==> config.mk <==
export PLATFORM = ihp-sg13g2
export DESIGN_NAME = polar_llr_frame_builder
export DESIGN_NICKNAME = d
export VERILOG_FILES = /design/src/rtl/polar_llr_pkg.sv /design/src/rtl/polar_llr_condition.sv /design/src/rtl/polar_llr_frame_builder.sv
export SDC_FILE = /design/constraint.sdc
export NUM_CORES = 1
export LEC_CHECK = 0
export ABC_AREA = 1
export BUFFER_PORTS_ARGS = -buffer_cell sg13g2_buf_2
export CAP_MARGIN = 25
export CORE_MARGIN = 17
export CORE_UTILIZATION = 30
export CTS_BUF_LIST = sg13g2_buf_16
export DETAILED_ROUTE_END_ITERATION = 8
export PLACE_DENSITY = 0.5
export SLEW_MARGIN = 0
export SYNTH_ARGS = -nofsm -noshare
export SYNTH_HDL_FRONTEND = slang
export SYNTH_SLANG_ARGS = --single-unit
==> constraint.sdc <==
create_clock -name clk -period 1.8 [get_ports clk]
set_clock_uncertainty 0.1 [all_clocks]
set_input_delay 0.54 -clock clk [delete_from_list [all_inputs] [get_ports clk]]
set_output_delay 0.54 -clock clk [all_outputs]
set_load 0.02 [all_outputs]
==> src/rtl/polar_llr_pkg.sv <==
// Shared types and helpers for the polar LLR frame builder.
//   frame_state_e : frame-builder state, encoded as {pending, credit}
//   llr_condition : negate (saturating) then arithmetic right shift
//   frame_pos     : arrival index -> frame slot, optionally reversed
package polar_llr_pkg;

  localparam int unsigned LLR_CALC_W = 32;

  // Bit 1 is "a complete frame is pending", bit 0 is "decoder credit held".
  typedef enum logic [1:0] {
    ST_FILL_BUSY = 2'b00,
    ST_FILL_IDLE = 2'b01,
    ST_WAIT      = 2'b10,
    ST_READY     = 2'b11
  } frame_state_e;

  // Works on a sign-extended sample; 'bits' gives the real LLR width so the
  // most-negative code saturates to the most-positive one on negation.
  function automatic logic signed [LLR_CALC_W-1:0] llr_condition(
    input logic signed [LLR_CALC_W-1:0] s,
    input int unsigned                  bits,
    input int unsigned                  negate,
    input int unsigned                  shift
  );
    logic signed [LLR_CALC_W-1:0] max_v;
    logic signed [LLR_CALC_W-1:0] min_v;
    logic signed [LLR_CALC_W-1:0] v;
    max_v = $signed(LLR_CALC_W'(1) << (bits - 1)) - 32'sd1;
    min_v = -max_v - 32'sd1;
    v     = s;
    if (negate != 0) begin
      v = (s == min_v) ? max_v : -s;
    end
    return v >>> shift;
  endfunction

  function automatic int unsigned frame_pos(
    input int unsigned i,
    input int unsigned n,
    input int unsigned reverse
  );
    return (reverse != 0) ? (n - 1 - i) : i;
  endfunction

endpackage

==> src/rtl/polar_llr_condition.sv <==
// Combinational conditioning of one channel sample into a decoder LLR.
//   in_sample : signed channel sample
//   out_llr   : negated (if NEGATE) and arithmetically shifted LLR, same width
module polar_llr_condition
  import polar_llr_pkg::*;
#(
  parameter int unsigned BITS   = 8,
  parameter int unsigned SHIFT  = 2,
  parameter int unsigned NEGATE = 1
) (
  input  logic signed [BITS-1:0] in_sample,
  output logic signed [BITS-1:0] out_llr
);

  // Size cast of a signed operand sign-extends; result always fits in BITS.
  assign out_llr = BITS'(llr_condition(LLR_CALC_W'(in_sample), BITS, NEGATE, SHIFT));

endmodule

==> src/rtl/polar_llr_frame_builder.sv <==
// Collects N conditioned LLRs into a frame and hands it to polar_decode with a
// single-credit flow control returned by the decoder's out_valid.
//   clk, rst     : clock, synchronous active-high reset
//   in_valid/in_ready/in_sample : serial sample handshake
//   dec_done     : decoder finished, returns the credit
//   out_valid    : one-cycle pulse, y carries a new frame
//   y            : frame LLRs, held until the next issue
//   frame_count  : frames issued, wraps at 2^16
module polar_llr_frame_builder
  import polar_llr_pkg::*;
#(
  parameter int unsigned N       = 4,
  parameter int unsigned BITS    = 8,
  parameter int unsigned SHIFT   = 2,
  parameter int unsigned NEGATE  = 1,
  parameter int unsigned REVERSE = 1
) (
  input  logic                   clk,
  input  logic                   rst,
  input  logic                   in_valid,
  output logic                   in_ready,
  input  logic signed [BITS-1:0] in_sample,
  input  logic                   dec_done,
  output logic                   out_valid,
  output logic signed [BITS-1:0] y [N],
  output logic [15:0]            frame_count
);

  localparam int unsigned IDX_W = (N > 1) ? $clog2(N) : 1;
  localparam int unsigned CNT_W = 16;

  frame_state_e           state_q, state_d;
  logic [IDX_W-1:0]       idx_q, idx_d;
  logic signed [BITS-1:0] pend_buf_q [N];
  logic signed [BITS-1:0] pend_buf_d [N];
  logic signed [BITS-1:0] y_q [N];
  logic signed [BITS-1:0] y_d [N];
  logic                   out_valid_q, out_valid_d;
  logic [CNT_W-1:0]       cnt_q, cnt_d;

  logic signed [BITS-1:0] llr_c;
  logic                   pending_c;
  logic                   accept_c;
  logic                   last_c;

  polar_llr_condition #(
    .BITS   (BITS),
    .SHIFT  (SHIFT),
    .NEGATE (NEGATE)
  ) u_cond (
    .in_sample (in_sample),
    .out_llr   (llr_c)
  );

  assign pending_c = (state_q == ST_WAIT) || (state_q == ST_READY);
  assign in_ready  = !pending_c && !rst;
  assign accept_c  = in_valid && in_ready;
  assign last_c    = (idx_q == IDX_W'(N - 1));

  // Fill, credit and issue decisions; accepts only happen while not pending.
  always_comb begin
    state_d     = state_q;
    idx_d       = idx_q;
    pend_buf_d  = pend_buf_q;
    y_d         = y_q;
    out_valid_d = 1'b0;
    cnt_d       = cnt_q;

    if (accept_c) begin
      pend_buf_d[IDX_W'(frame_pos(32'(idx_q), N, REVERSE))] = llr_c;
      idx_d = last_c ? '0 : idx_q + IDX_W'(1);
    end

    case (state_q)
      ST_FILL_IDLE: begin
        if (accept_c && last_c) state_d = ST_READY;
      end
      ST_FILL_BUSY: begin
        if (accept_c && last_c) begin
          state_d = dec_done ? ST_READY : ST_WAIT;
        end else if (dec_done) begin
          state_d = ST_FILL_IDLE;
        end
      end
      ST_WAIT: begin
        if (dec_done) state_d = ST_READY;
      end
      ST_READY: begin
        // Issue: credit is consumed, so a dec_done here cannot occur.
        y_d         = pend_buf_q;
        out_valid_d = 1'b1;
        cnt_d       = cnt_q + CNT_W'(1);
        state_d     = ST_FILL_BUSY;
      end
      default: state_d = ST_FILL_IDLE;
    endcase
  end

  // State register; reset discards partial and pending frames.
  always_ff @(posedge clk) begin
    if (rst) begin
      state_q     <= ST_FILL_IDLE;
      idx_q       <= '0;
      out_valid_q <= 1'b0;
      cnt_q       <= '0;
      for (int unsigned k = 0; k < N; k++) begin
        pend_buf_q[k] <= '0;
        y_q[k]        <= '0;
      end
    end else begin
      state_q     <= state_d;
      idx_q       <= idx_d;
      out_valid_q <= out_valid_d;
      cnt_q       <= cnt_d;
      pend_buf_q  <= pend_buf_d;
      y_q         <= y_d;
    end
  end

  assign out_valid   = out_valid_q;
  assign frame_count = cnt_q;
  assign y           = y_q;

endmodule

### After elaboration in Yosys (flattened, before gate mapping)

Index checks and enable logic that the tools add are counted.

| cells by class | value |
|---|---|
| add/sub/neg operators | 4 |
| magnitude comparators | 2 |
| equality and inequality tests | 8 |
| muxes and demuxes | 12 |
| bitwise gates (word level) | 1 |
| reduce and logical (&&, ||, !) cells | 9 |

Operators by type and width:

| cell | count |
|---|---|
| 32-bit bitwise mux | 1 |
| 16-bit by 1-bit adder with 16-bit output (second input constant) | 1 |
| 8-bit demux with 2-bit select | 1 |
| 10-bit two-way mux | 1 |
| 2-bit two-way mux | 5 |
| 8-bit negator with 10-bit output | 1 |
| 8-bit equality test (second input constant) | 1 |
| 8-bit two-way mux | 1 |
| 2-bit case mux with 4 select lines | 1 |
| 2-bit equality test (second input constant) | 3 |
| 1-bit logical AND | 4 |
| 2-bit inequality test (second input constant) | 2 |
| 3-bit greater-or-equal comparator (second input constant) | 1 |
| 3-bit by 1-bit < comparator with 1-bit output (second input constant) | 1 |
| 3-bit inequality test (second input constant) | 1 |
| 2-bit NOT with 3-bit output | 1 |
| 3-bit AND reduction | 1 |
| 2-bit by 1-bit adder with 2-bit output (second input constant) | 1 |
| 2-bit by 1-bit equality test with 1-bit output (second input constant) | 1 |
| 1-bit zero test | 2 |
| 2-bit zero test | 1 |
| 1-bit two-way mux | 2 |
| 2-bit subtractor (first input constant) | 1 |
| 1-bit logical OR | 1 |

| word-level totals | value |
|---|---|
| register bits | 85 |
| input port bits | 12 |
| word-level logic and storage cells | 48 |

### Depth between registers and ports, before layout

| logic depth | value |
|---|---|
| word-level depth | 8 |
| gate-level depth with buffers | 13 |
| mapped depth without buffers | 13 |

### By module

From an unflattened synthesis, not the netlist that was laid out.

| unflattened totals | value |
|---|---|
| cells, all modules | 399 |
| area total of the unflattened synthesis | 6631.6 um^2 |

By module, submodules not included:

| module | times used | cells an instance | area an instance (um^2) | seq. area each (um^2) |
|---|---|---|---|---|
| polar_llr_frame_builder | 1 | 372 | 6390.3 | 4164.0 |
| polar_llr_condition | 1 | 27 | 241.3 | 0.0 |

### Worst setup path after synthesis

Ideal clock, no wire load.

| timing | value |
|---|---|
| path kind | input to register |
| start | input port rst |
| end | register pend_buf_q[26] in the netlist's numbering |
| setup time | 0.124 ns |
| arrival time | 1.545 ns |
| required time | 1.576 ns |
| path slack | 0.030 ns |
| stages on the path | 9 |
| buffers on the path | 2 |
| cell sequence | buf_1 > nor2_1 > nand2_1 > inv_1 > nand2_1 > nor2_1 > buf_1 > o21ai_1 > a21oi_1 |

| on the way | value |
|---|---|
| word-level cells in the longest chain between the ends | 3 |

Ends and longest elaborated chain:

| item | line | text |
|---|---|---|
| from (decl) | polar_llr_frame_builder.sv:19 | `input logic rst,` |
| 1-bit zero test | polar_llr_frame_builder.sv:56 | `assign in_ready = !pending_c && !rst;` |
| 1-bit logical AND | polar_llr_frame_builder.sv:56 |  |
| named net in_ready | polar_llr_frame_builder.sv:21 | `output logic in_ready,` |
| 1-bit logical AND | polar_llr_frame_builder.sv:57 | `assign accept_c = in_valid && in_ready;` |
| to (signal assigned) | polar_llr_frame_builder.sv:115 | `pend_buf_q <= pend_buf_d;` |
| to (decl) | polar_llr_frame_builder.sv:34 | `logic signed [BITS-1:0] pend_buf_q [N];` |

The timed path passes the listed nets, and every way through them passes these cells.
A chain may end at the register's enable or synchronous reset.

### Final worst setup path

| timing | value |
|---|---|
| start | input port in_sample[1] |
| end | register pend_buf_q[27] in the netlist's numbering |

| on the way | value |
|---|---|
| word-level cells in the longest chain between the ends | 3 |
| elaborated cells between the ends (all ways) | 4 |
| those cells by class | 1 x add/sub; 1 x eq/ne; 2 x mux |

Ends and longest elaborated chain:

| item | line | text |
|---|---|---|
| from (decl) | polar_llr_frame_builder.sv:22 | `input logic signed [BITS-1:0] in_sample,` |
| 8-bit negator with 10-bit output or 8-bit equality test (tied branches) | polar_llr_pkg.sv:32 | `v = (s == min_v) ? max_v : -s;` |
| 10-bit two-way mux (*) | polar_llr_pkg.sv:32 |  |
| 32-bit bitwise mux (*) | polar_llr_frame_builder.sv:70 | `pend_buf_d[IDX_W'(frame_pos(32'(idx_q), N, REVERSE))] = llr_c;` |

Mark *: on every way between the ends. The rest lies on a longest branch, timed or not.

==> results.yml <==
worst_hold_path:
  timing.hold.worst.class: "reg -> reg"
  hp-start: "pend_buf_q[18]"
final_layout:
  filler_cells_inserted: 1049
  flow.area_growth_from_synthesis_pct: 39.0
  antennaDiodeCount: 0
  final_layout_size_suffix_gt1_frac: 0.180
  final_nets: 498
  layout.cells.most_common_list: "sg13g2_dfrbpq_1, sg13g2_tiehi, sg13g2_buf_2, sg13g2_inv_1, sg13g2_o21ai_1"
  layout.cell_area.non_filler_um2: 7430
  final_cell_count_no_fill: 495
setup_path:
  timing_worst_setup_path_type: "in -> reg"
  critPathCaptureType: "flip-flop"
  worst-endpoint-arrival_ns: 1.63
  cp-startpoint: "in_sample[1]"
  crit_required_ns: 1.78
  critical_path.startpoint_type: "primary input"
  worst-path-max-fanout: 5
  rr_startpoint: "state_q[1]"
yosys:
  ys_seq_elements: 69
  netlist-cell-type-count: 17
  post_synth_instance_area_um2: 5350
  synth_top_area_cell: "sg13g2_dfrbpq_1"
  synth_area_per_inst_um2: 16.7
  cell_count_after_synthesis: 320
  ys_seq_area_frac: 0.632
  synth.area.top_cells: "sg13g2_dfrbpq_1, sg13g2_o21ai_1, sg13g2_nand2_1, sg13g2_a21oi_1, sg13g2_inv_1"
  yosys_warnings: 1
  synth_top_cell_area_share: 0.632
floorplanning:
  initial_core_util: 0.313
  chipHeight_um: 168
  die_w_um: 168
  tapCellCount: 0
  row_count: 34
  core_area_um2: 17100
  io_pins: 62
  fp.dieArea_um2: 28100
power:
  power_per_cell_area_nw_per_um2: 554
  vdd.ir_drop.worst_mv: 6.97
  power.leakage_nw: 644
cts:
  post_cts.repair.setup_buffers: 0
  numClockSinks: 69
  clk_pin_slew_worst_paths_ns: 0.02
  cts_buffer_depth: 2
  ctsResizeCount: 0
  tritoncts_buffer_count: 17
  cts_tree: "built"
  ctsRootBufferMaster: "sg13g2_buf_16"
  worstSkewPairLatency_ns: 0.21
  holdBufCountCts: 0
  cts-htree-levels: 4
sta:
  final-max-slew-violation-count: 0
  worst-slew-pin-transition_ns: 0.392
  total_count_of_hold_check_failures_in_the_final_report: 0
  timing.slew.headroom: 0.844
  fanout_violations: 1
  setup_viol: 0
  post-route-period-util: 0.917
  post-route-min-period_ns: 1.65
  rsz0062_at_grt: "no"
  fmax_mhz: 606
outcome:
  violations: "fanout limit"
  run_status: "finished with violations"
global_routing:
  first_pass_grt_wire_length_um: 15800
  grt_pass1_vias: 2540
  grt_usage: 0.0506
  global_route.overflow_total: 0
  grt_max_degree: 17
  antenna_found_initial: 0
route:
  drt_first_iter_violations: 106
  first_pass_iters: 4
  metal4_length_um: 100
  ant_nets: 0
  finalWirelength_um: 9850
  metal2Wirelength_um: 5160
  wl_per_cell_um: 19.9
  detail_route.drc_violations: 0
  viasPerCell: 4.89
  routed-via-count: 2420
  route.metal3.wl_um: 4580
placed_design:
  port_buffers: 61
  hpwlAfterDp_um: 7540
  finalWeightedCongestion: 0.533
  place.detailed.instances: 462
  postPlaceCellArea_um2: 6560
job:
  drv.max_cap_violation_count: 0
==> worst max-delay path, stage by stage <==
cell	delay [ns]
sg13g2_buf_2	0.06
sg13g2_nor3_1	0.12
sg13g2_inv_1	0.08
sg13g2_nor2_1	0.06
sg13g2_inv_1	0.04
sg13g2_nor2_1	0.05
sg13g2_inv_1	0.04
sg13g2_nor2_1	0.06
sg13g2_inv_1	0.06
sg13g2_nor2_1	0.11
sg13g2_nand2_1	0.07
sg13g2_inv_1	0.09
sg13g2_a21oi_1	0.13
sg13g2_a21oi_1	0.11
==> final cells by class <==
| class | instances | area (um2) | share of cell area |
|---|---|---|---|
| clock buffer | 17 | 771 | 0.104 |
| tie | 69 | 501 | 0.0674 |
| multi-input combinational | 182 | 1550 | 0.209 |
| timing repair buffer | 100 | 913 | 0.123 |
| clock inverter | 11 | 59.9 | 0.00806 |
| sequential | 69 | 3380 | 0.455 |
| inverter | 47 | 256 | 0.0344 |
==> per-stage QoR <==
stage	utilization	setup slack, ns	TNS (ns)	hold WS (ns)	power [W]
2_1_floorplan	-	0.0303	0	0.170	0.00217
3_3_place_gp	0.384	0.0381	0	0.189	0.00221
3_5_place_dp	0.384	-0.0265	-0.141	0.184	0.00221
4_1_cts	0.433	0.160	0	0.190	0.00415
5_1_grt	0.435	0.0151	0	0.205	0.00424
6_report	0.435	0.150	0	0.188	0.00412
==> final timing paths <==
kind                            slack, ns  cells past startpoint         endpoint
worst max-delay path                 0.15                     14   pend_buf_q[27]
worst min-delay path                 0.19                      2            y[18]
worst max register to register       0.20                     11  frame_count[14]
worst min register to register       0.19                      2            y[18]
==> state kept, by name (all words and copies together) (netlist names) <==
name,cells
pend_buf_q,24
y,24
frame_count,16
idx_q,2
state_q,2
out_valid,1
==> routing by layer <==
metal   up-vias  global-route usage  part of all wire
Metal5        -                   0                 0
Metal4        0                   0             0.010
Metal3       21              0.0843              0.47
Metal2     1039               0.123              0.52
Metal1     1360                   -                 -
==> Yosys cell counts <==
library cell     count
sg13g2_a21oi_1      32
sg13g2_and2_1        2
sg13g2_buf_1        21
sg13g2_dfrbpq_1     69
sg13g2_inv_1        47
sg13g2_nand2_1      41
sg13g2_nand2_2       1
sg13g2_nand2b_1      1
sg13g2_nand3_1       1
sg13g2_nand4_1       3
sg13g2_nor2_1       27
sg13g2_nor2_2        1
sg13g2_nor2b_1       3
sg13g2_nor3_1       18
sg13g2_nor3_2        2
sg13g2_o21ai_1      50
sg13g2_tiehi         1
==> cell families after synthesis <==
logic type	after synthesis	share of synthesized area
AOI/OAI and AO/OA	82	0.139
buffers and inverters	68	0.0763
and+or+nand+nor	100	0.151
other	1	0.00136
DFF	69	0.632
==> where the power goes <==
part / switching [W] / total (W) / internal, W
Sequential: 0.00000730 / 0.00211 / 0.00210
Clock: 0.000543 / 0.00192 / 0.00138
Combinational: 0.0000611 / 0.0000879 / 0.0000268
Power figures use the tool's default switching activity.
